===== src/rtl/mem_block_writer.sv =====
// mem_block_writer: packs a scalar word stream into memory blocks of up to
// BLOCK_SIZE words. Each block goes out as one registered, single-cycle write.
// The lowest address of a block sits in the most significant slot of o_data_w.
module mem_block_writer #(
    parameter int SIZE       = 32,
    parameter int BLOCK_SIZE = 5,
    parameter int ADDR_SIZE  = 24,
    parameter int LEN_W      = 16
) (
    input  logic                               i_clk,
    input  logic                               i_rst_n,
    input  logic                               i_cmd_valid,
    output logic                               o_cmd_ready,
    input  logic [ADDR_SIZE-1:0]               i_cmd_addr,
    input  logic [LEN_W-1:0]                   i_cmd_len,
    input  logic                               i_data_valid,
    output logic                               o_data_ready,
    input  logic [SIZE-1:0]                    i_data,
    output logic                               o_wr_en,
    output logic [ADDR_SIZE-1:0]               o_addr_w,
    output logic [BLOCK_SIZE-1:0][SIZE-1:0]    o_data_w,
    output logic [$clog2(BLOCK_SIZE)-1:0]      o_wr_size,
    output logic                               o_busy,
    output logic                               o_done
);

    localparam int SLOT_W = $clog2(BLOCK_SIZE);

    typedef enum logic {
        IDLE = 1'b0,
        FILL = 1'b1
    } state_t;

    state_t                          state;
    state_t                          state_nxt;
    logic [ADDR_SIZE-1:0]            run_addr;
    logic [LEN_W-1:0]                remaining;
    logic [SLOT_W-1:0]               slot_cnt;
    logic [BLOCK_SIZE-1:0][SIZE-1:0] pack_buf;
    logic [BLOCK_SIZE-1:0][SIZE-1:0] pack_fill;
    logic                            cmd_fire;
    logic                            data_fire;
    logic                            last_word;
    logic                            blk_close;
    logic                            zero_cmd;

    // State register.
    always_ff @(posedge i_clk or negedge i_rst_n) begin
        if (!i_rst_n) begin
            state <= IDLE;
        end else begin
            state <= state_nxt;
        end
    end

    // Next state: a non-empty command starts filling, closing the last block ends it.
    always_comb begin
        state_nxt = state;
        case (state)
            IDLE:    if (cmd_fire && (i_cmd_len != '0)) state_nxt = FILL;
            FILL:    if (blk_close && last_word)        state_nxt = IDLE;
            default: state_nxt = IDLE;
        endcase
    end

    // Handshake decode and block-close conditions for the current cycle.
    always_comb begin
        cmd_fire  = i_cmd_valid && o_cmd_ready && (state == IDLE);
        data_fire = i_data_valid && o_data_ready && (state == FILL);
        last_word = (remaining == LEN_W'(1));
        blk_close = data_fire && (last_word || (slot_cnt == SLOT_W'(BLOCK_SIZE - 1)));
        zero_cmd  = cmd_fire && (i_cmd_len == '0);
    end

    // Buffer image with the incoming word dropped into slot BLOCK_SIZE-1-slot_cnt.
    always_comb begin
        pack_fill = pack_buf;
        for (int i = 0; i < BLOCK_SIZE; i++) begin
            if (slot_cnt == SLOT_W'(BLOCK_SIZE - 1 - i)) pack_fill[i] = i_data;
        end
    end

    // Registered handshake and status outputs follow the upcoming state.
    always_ff @(posedge i_clk or negedge i_rst_n) begin
        if (!i_rst_n) begin
            o_cmd_ready  <= 1'b0;
            o_data_ready <= 1'b0;
            o_busy       <= 1'b0;
            o_done       <= 1'b0;
        end else begin
            o_cmd_ready  <= (state_nxt == IDLE);
            o_data_ready <= (state_nxt == FILL);
            o_busy       <= (state_nxt == FILL);
            o_done       <= zero_cmd || (blk_close && last_word);
        end
    end

    // Packing datapath: the buffer is cleared on every close so unused slots go out as zero.
    always_ff @(posedge i_clk or negedge i_rst_n) begin
        if (!i_rst_n) begin
            run_addr  <= '0;
            remaining <= '0;
            slot_cnt  <= '0;
            pack_buf  <= '0;
            o_wr_en   <= 1'b0;
            o_addr_w  <= '0;
            o_data_w  <= '0;
            o_wr_size <= '0;
        end else begin
            o_wr_en <= blk_close;
            if (cmd_fire) begin
                run_addr  <= i_cmd_addr;
                remaining <= i_cmd_len;
                slot_cnt  <= '0;
                pack_buf  <= '0;
            end else if (data_fire) begin
                remaining <= remaining - LEN_W'(1);
                if (blk_close) begin
                    o_data_w  <= pack_fill;
                    o_wr_size <= slot_cnt + SLOT_W'(1);
                    o_addr_w  <= run_addr;
                    run_addr  <= run_addr + ADDR_SIZE'(slot_cnt) + ADDR_SIZE'(1);
                    slot_cnt  <= '0;
                    pack_buf  <= '0;
                end else begin
                    pack_buf <= pack_fill;
                    slot_cnt <= slot_cnt + SLOT_W'(1);
                end
            end
        end
    end

endmodule


===== config.mk =====
export PLATFORM = asap7
export DESIGN_NAME = mem_block_writer
export DESIGN_NICKNAME = d
export VERILOG_FILES = /design/src/rtl/mem_block_writer.sv
export SDC_FILE = /design/constraint.sdc
export NUM_CORES = 1
export LEC_CHECK = 0
export BUFFER_PORTS_ARGS = -buffer_cell BUFx2_ASAP7_75t_R
export CORE_UTILIZATION = 40
export CORNER = BC
export DETAILED_ROUTE_END_ITERATION = 8
export SLEW_MARGIN = 5
export SYNTH_ARGS = -nofsm -noshare
export SYNTH_HDL_FRONTEND = slang
export SYNTH_SLANG_ARGS = --single-unit

===== constraint.sdc =====
# times in ps, capacitances in fF
create_clock -name i_clk -period 314 [get_ports i_clk]
set_input_delay 31.4 -clock i_clk [delete_from_list [all_inputs] [get_ports i_clk]]
set_output_delay 31.4 -clock i_clk [all_outputs]
set_load 1 [all_outputs]

==> metrics.cfg, run 1 <==
[outcome]
status = completed

[power]
p_int_mw = 4.89
comb_power_share_pct = 38.1
p_clk_share_pct = 18.3
switchingPower_mw = 2.75
ir_drop_v = 0.00806
swShare_pct = 36.0
p_per_area_nw_per_um2 = 23000
p_seq_share_pct = 43.6
power_leakage_nw = 154

[job]
cap_violations = 0

[synth]
ys_types = 39
synth_simple_gate_area_share_pct = 11.1
synth_flop_cell = DFFASRHQNx1
yosysMostFrequentCell = DFFASRHQNx1
yosys_register_bits = 394
synthXorXnorAreaFrac_pct = 0.988
yosys_warnings = 1
avgSynthCellArea_sq_um = 0.150
synth.area.top_cells = DFFASRHQNx1 (54%), OA211x2 (6.9%), AOI21x1 (6.8%)
synth.yosys.seq_area_share_pct = 54.1
synth-async-reset-ratio_pct = 100
synth_common_cells = DFFASRHQNx1 (394), INVx1 (355), NAND2x1 (192)
synth_area_sq_um = 276
synth-adder-area-share_pct = 0.122
yosysTopAreaCell = DFFASRHQNx1
synth-compound-area-share_pct = 23.4
synth.top_cell.area_share_pct = 54.1
synth_comb_area_leader = compound AO/OA/AOI/OAI gates
netlist_instances = 1844

[routing]
route.m3.wl_um = 3110
drt_first_iter_violations = 620
ant_nets = 0
firstDrtPassIters = 4
vias_per_cell = 7.16
routed_wl_um = 6590
drt-m2-wl_um = 2600
wl_per_cell_um = 2.33
vias = 20200
remaining_drc_errors = 0
dr_wl_m4_um = 698

[worst_setup_path]
critPathMaxStageDelay_ps = 56
path_cells = AND4x1, NAND2x1, OA31x2, INVx4, BUFx6f, OA211x2, AOI21x1
crit_fanout = 44
critPathRequiredTime_ps = 367
slowest_stage = DFFASRHQNx1
crit_type = reg2reg
r2r-start = remaining[9]
startpoint_type = flop
cp.arrival_ps = 341
r2r_slack_ps = 26
worstRegToRegCells = 7
end_kind = flop
rr_endpoint = o_data_w[79]

[floorplanning]
initial_core_util_pct = 40.7
num_io_pins = 268
die_w_um = 28.3
fp.dieH_um = 28.3
rows = 96
fp.dieArea_sq_um = 799
core-area_sq_um = 679

[sta]
finClkSkew_ps = 8.21
slew_viol_final = 0
tightest_slew_ps = 251
hold_viol_final = 0
setup_tns_ps = 0
timing.fmax_mhz = 3470
finalSetupViolations = 0
worst_slack_ps = 25.9
min_period_over_period_pct = 91.7
grt_setup_unrepaired = no
max_slew_margin_pct = 21.7
fin_crit_ps = 288

[placement]
post-place-cells = 2618
post-place-ws_ps = 49.0
place_hpwl_um = 4350
portBuffers = 267
place_area_sq_um = 312
gp_congestion = 0.556

[finish]
final_nets = 2641
fin_cells = 2821
drive_gt1_share_pct = 30.7
finish.instance_area_sq_um = 333
fillers = 3547
syn_to_final_growth_pct = 20.6
antenna_cells = 0

[clocking]
htreeDepth = 1
cts_tree = done
cts-root-buf = BUFx8
numCtsBuffers = 22
clock_path_buffers = 3
cts_resized = 0
cts.sinks = 394
clk_pin_slew_ps = 18
insertion_delay_ps = 74

[grt]
grt_pass1_wl_um = 10100
grt_pass1_vias = 17800
grt_use_total_pct = 9.68
grt_max_degree = 79
overflow = 0

[worst_hold_path]
min_to = pack_buf[42]
min_path_type = in2reg
min_from = i_data[10]
hold_depth = 3

[critical path: cells and delay by family, from the launching register on]
| kind | cells | cell delay [ps] |
|---|---|---|
| flip-flops | 1 | 56 |
| buffers and inverters | 2 | 61 |
| AND/OR/NAND/NOR | 2 | 31 |
| AO/OA/AOI/OAI | 3 | 92 |
[power groups by stage]
stage	Sequential, mW	Combinational [mW]	Clock [mW]
finish	3.33	2.91	1.40
detailed placement	3.38	2.86	0
floorplan	3.28	2.08	0
CTS	3.34	2.93	1.42
global placement	3.37	2.83	0
global route	3.38	3.08	1.47
[layer usage]
layer | track usage, % | part of all wire (%)
M2 | 25.2 | 40
M3 | 19.0 | 47
M4 | 1.94 | 11
M5 | 1.54 | 2.6
M6 | 0 | 0
M7 | 0 | 0
[state kept, by name (all words and copies together), names as in the netlist]
signal	cells
pack_buf	160
o_data_w	160
o_cmd_ready	1
o_done	1
slot_cnt	3
o_busy	1
o_wr_size	3
o_wr_en	1
remaining	16
o_addr_w	24
run_addr	24
[metrics by stage]
stage / total power [mW] / hold WS [ps] / utilization [%]
floorplan: 5.36 / 14.5 / -
finish: 7.64 / 2.24 / 49.0
CTS: 7.68 / 0.0311 / 49.0
global route: 7.92 / 0.0953 / 49.0
detailed placement: 6.24 / 36.5 / 46.0
global placement: 6.20 / 37.9 / 46.0
[area by class of cell]
| cell class | instances | area, sq um | area share (%) |
|---|---|---|---|
| Clock buffer | 29 | 7.74 | 2.33 |
| Inverter | 356 | 15.6 | 4.69 |
| Timing Repair Buffer | 474 | 36.6 | 11.0 |
| Tie cell | 394 | 17.2 | 5.18 |
| Tap cell | 241 | 7.03 | 2.11 |
| Multi-Input combinational cell | 922 | 98.3 | 29.5 |
| Clock inverter | 11 | 0.904 | 0.272 |
| Sequential cell | 394 | 149 | 44.9 |
[kinds of logic after synthesis]
group | count (synthesis)
simple gates | 342
compound gates | 561
xor+xnor | 17
other cells | 1
fa+ha+maj | 2
buf+inv | 527
flops | 394
[repair_timing]
action,in CTS,in global routing
setup buffers,0,0
hold buffers,161,2
hold endpoints to repair,228,2
[layout by cell type, fill, tap and decap left out, types with 6 or more instances in the layout]
master | Yosys | final
AO221x1 | 9 | 9
OA21x2 | 35 | 35
OR3x1 | 17 | 17
OA211x2 | 164 | 164
BUFx8 | 0 | 6
AND3x1 | 16 | 12
AND2x2 | 38 | 38
BUFx2 | 166 | 432
OR5x1 | 6 | 6
AOI21x1 | 162 | 162
BUFx3 | 2 | 22
NAND2x1 | 192 | 192
OAI21x1 | 9 | 9
XNOR2x2 | 14 | 14
AO32x1 | 138 | 138
OR2x2 | 10 | 10
TIEHIx1 | 1 | 394
AO21x1 | 36 | 36
INVx1 | 355 | 355
INVx3 | 0 | 6
DFFASRHQNx1 | 394 | 394
AND4x1 | 7 | 7
BUFx6f | 3 | 22
NOR2x1 | 44 | 44
BUFx16f | 0 | 20
[worst max path at each step]
stage / startpoint / to / slack (ps) / depth (start not counted)
2_1_floorplan: slot_cnt[1] / run_addr[13] / 62 / 10
5_1_grt: remaining[9] / o_data_w[96] / 21 / 7
6_report: remaining[9] / o_data_w[79] / 26 / 7
4_1_cts: run_addr[4] / run_addr[23] / 36 / 7
3_5_place_dp: remaining[9] / pack_buf[74] / 49 / 7
3_3_place_gp: run_addr[4] / run_addr[23] / 53 / 6
Note: power is estimated with default switching activity, not from simulation.
==> run 2: changes to the inputs <==
--- a/config.mk
+++ b/config.mk
@@ -5,6 +5,7 @@
 export SDC_FILE = /design/constraint.sdc
 export NUM_CORES = 1
 export LEC_CHECK = 0
+export ABC_AREA = 1
 export BUFFER_PORTS_ARGS = -buffer_cell BUFx2_ASAP7_75t_R
 export CORE_UTILIZATION = 40
 export CORNER = BC
==> run 2 against run 1 <==
Net effect: cell area up 6.6%; critical path depth up 1; fmax down 0.98%; clock skew down 0.25 ps; sequential share of layout area down 2.8 points; clock-buffer cell count up 3; clock power up 4%; synthesized area up 6.7%; non-clock buffer count down 5; critical endpoint is now o_data_w[66]; via count up 5.3%; sequential cell count unchanged; register-to-register slack worse by 3 ps.
==> metrics.cfg, run 2 <==
[outcome]
status = completed

[clocking]
htreeDepth = 1  ; unchanged
cts_tree = done
clk_pin_slew_ps = 24  ; +6 ps
numCtsBuffers = 22  ; unchanged
cts-root-buf = BUFx8
clock_path_buffers = 3  ; unchanged
cts.sinks = 394  ; unchanged
postCtsSetupBuffers = 0  ; unchanged
insertion_delay_ps = 72  ; -2 ps

[sta]
finalSetupViolations = 0  ; unchanged
hold_viol_final = 0  ; unchanged
tightest_slew_ps = 257  ; +6.12 ps
setup_tns_ps = 0  ; unchanged
finClkSkew_ps = 7.96  ; -0.245 ps
max_slew_margin_pct = 19.8  ; -1.9 points
timing.fmax_mhz = 3440  ; -0.98%
slew_viol_final = 0  ; unchanged
min_period_over_period_pct = 92.6  ; +0.91 points
grt_setup_unrepaired = no
fin_crit_ps = 291  ; +2.85 ps

[worst_setup_path]
r2r_slack_ps = 23  ; -3 ps
path_cells = NAND2x1, NOR2x1, NAND2x1, OAI21x1, BUFx6f, BUFx6f, NOR2x1, AO21x1
rr_endpoint = o_data_w[66]
slowest_stage = DFFASRHQNx1
critPathRequiredTime_ps = 367  ; about the same
critPathMaxStageDelay_ps = 51  ; -4 ps
startpoint_type = flop
r2r-start = remaining[9]
worstRegToRegCells = 8  ; +1
end_kind = flop
cp.arrival_ps = 344  ; +4 ps
crit_start = remaining[9]
crit_type = reg2reg
crit_fanout = 45  ; +2.3%

[power]
power_leakage_nw = 157  ; +1.5%
ir_drop_v = 0.00964  ; +20%
p_per_area_nw_per_um2 = 26700  ; +16%

[floorplanning]
rows = 100  ; +4.2%
fp.dieArea_sq_um = 849  ; +6.2%
fp.dieH_um = 29.1  ; +3.1%
die_w_um = 29.1  ; +3.1%
num_io_pins = 268  ; unchanged
initial_core_util_pct = 40.3  ; -0.34 points
core-area_sq_um = 730  ; +7.6%

[synth]
yosys_warnings = 1  ; unchanged
synth-async-reset-ratio_pct = 100  ; unchanged
synth-adder-area-share_pct = 0.0693  ; -0.052 points
synth.area.top_cells = DFFASRHQNx1 (51%), NOR2x1 (9.5%), AO21x1 (8.7%)
synth-compound-area-share_pct = 22.8  ; -0.64 points
synth_area_sq_um = 294  ; +6.7%
synth.top_cell.area_share_pct = 50.7  ; -3.4 points
synth.yosys.seq_area_share_pct = 50.7  ; -3.4 points
yosys_register_bits = 394  ; unchanged
netlist_instances = 2016  ; +9.3%
synth_flop_cell = DFFASRHQNx1
synthXorXnorAreaFrac_pct = 0.436  ; -0.55 points
synth_simple_gate_area_share_pct = 18.7  ; +7.6 points
yosysTopAreaCell = DFFASRHQNx1
ys_types = 32  ; -18%
synth_comb_area_leader = compound AO/OA/AOI/OAI gates
synth_common_cells = DFFASRHQNx1 (394), NOR2x1 (319), AO21x1 (293)
yosysMostFrequentCell = DFFASRHQNx1
avgSynthCellArea_sq_um = 0.146  ; -2.4%

[routing]
drt_first_iter_violations = 529  ; -15%
route.m3.wl_um = 3630  ; +17%
vias = 21300  ; +5.3%
wl_per_cell_um = 2.43  ; +4.0%
ant_nets = 0  ; unchanged
remaining_drc_errors = 0  ; unchanged
vias_per_cell = 7.01  ; -2.1%
firstDrtPassIters = 4  ; unchanged
dr_wl_m4_um = 671  ; -3.9%
drt-m2-wl_um = 2820  ; +8.4%
routed_wl_um = 7370  ; +12%

[worst_hold_path]
min_from = i_data[20]
hold_depth = 5  ; +2
min_to = pack_buf[84]
min_path_type = in2reg

[grt]
grt_max_degree = 65  ; -18%
grt_pass1_wl_um = 11200  ; +11%
grt_use_total_pct = 10.2  ; +0.56 points
overflow = 0  ; unchanged
grt_pass1_vias = 19400  ; +8.8%

[job]
cap_violations = 0  ; unchanged

[finish]
fillers = 3761  ; +6.0%
drive_gt1_share_pct = 23.0  ; -7.7 points
final_nets = 2844  ; +7.7%
regArea_sq_um = 149  ; unchanged
top_regs = o_data_w (160), pack_buf (160)
layout_commonest_cell = BUFx2
syn_to_final_growth_pct = 20.5  ; about the same
antenna_cells = 0  ; unchanged
finish.instance_area_sq_um = 355  ; +6.6%
utilization_pct = 48.6  ; -0.44 points
final_cell_mix = BUFx2 (409), DFFASRHQNx1 (394), TIEHIx1 (394)
multi_input_area_sq_um = 124  ; +26%

[placement]
portBuffers = 267  ; unchanged
gp_congestion = 0.562  ; +1.1%
place_area_sq_um = 335  ; +7.4%
place_hpwl_um = 5130  ; +18%

==> run 2: changes by cell type after synthesis, sizes merged, moves of 29 or more <==
cell,delta
OA21,+38
NAND2,+29
OAI21,+34
OA211,-162
INV,-107
OAI22,+163
NOR2,+276
AOI21,-135
AO21,+257
BUF,-36
AO32,-136
==> run 2: logic make-up after synthesis <==
family	Yosys count
AND/OR/NAND/NOR	615
buffers and inverters	384
flip-flops	394
adder cells (fa/ha/maj)	1
other	1
AO/OA/AOI/OAI	613
XOR/XNOR	8
==> run 2: repair_timing <==
action	in CTS	in global routing
gates resized for setup	0	0
hold buffers	141	0
hold endpoints to repair	231	0
==> run 2: worst max-delay path by stage <==
stage	endpoint	slack, ps	cells past startpoint
finish	o_data_w[66]	23	8
global route	o_data_w[136]	16	8
CTS	run_addr[6]	39	8
detailed placement	run_addr[6]	42	8
global placement	run_addr[6]	45	8
floorplan	o_data_w[122]	87	9
==> run 2: through the flow <==
stage	cells	hold slack, ps	setup WS, ps	power, mW
floorplan	2409	14.5	86.9	7.02
global placement	2853	38.0	44.5	7.95
detailed placement	2853	35.6	42.2	8.00
CTS	3033	0.106	39.1	9.50
global route	3033	1.43	15.6	9.80
finish	3033	5.41	23.1	9.47
==> run 2: area by class of cell <==
class                   instances  area share, %
inverters                     249           3.13
flip-flops and latches        394           42.1
tie cells                     394           4.86
clock buffers                  32           2.41
well taps                     251           2.06
clock inverters                 7          0.164
repair buffers                469           10.4
multi-input cells            1237           34.9
==> run 2: power by group <==
part	leakage (nW)	internal (mW)	switching, mW	total, mW
Clock	8.86	0.776	0.686	1.46
Combinational	104	2.00	2.37	4.37
Sequential	43.9	2.97	0.657	3.63
Total	157	5.75	3.71	9.47
==> run 2: layer usage <==
layer / track usage [%] / share of wire, %
M4: 2.11 / 9.1
M6: 0 / 0
M2: 24.8 / 38
M3: 20.9 / 49
M5: 2.22 / 3.3
M7: 0 / 0
==> run 2: critical path: cells and delay by family, from the launching register on <==
| kind | cells | cell delay, ps |
|---|---|---|
| compound gates | 2 | 36 |
| buf+inv | 2 | 64 |
| flops | 1 | 51 |
| simple gates | 4 | 76 |
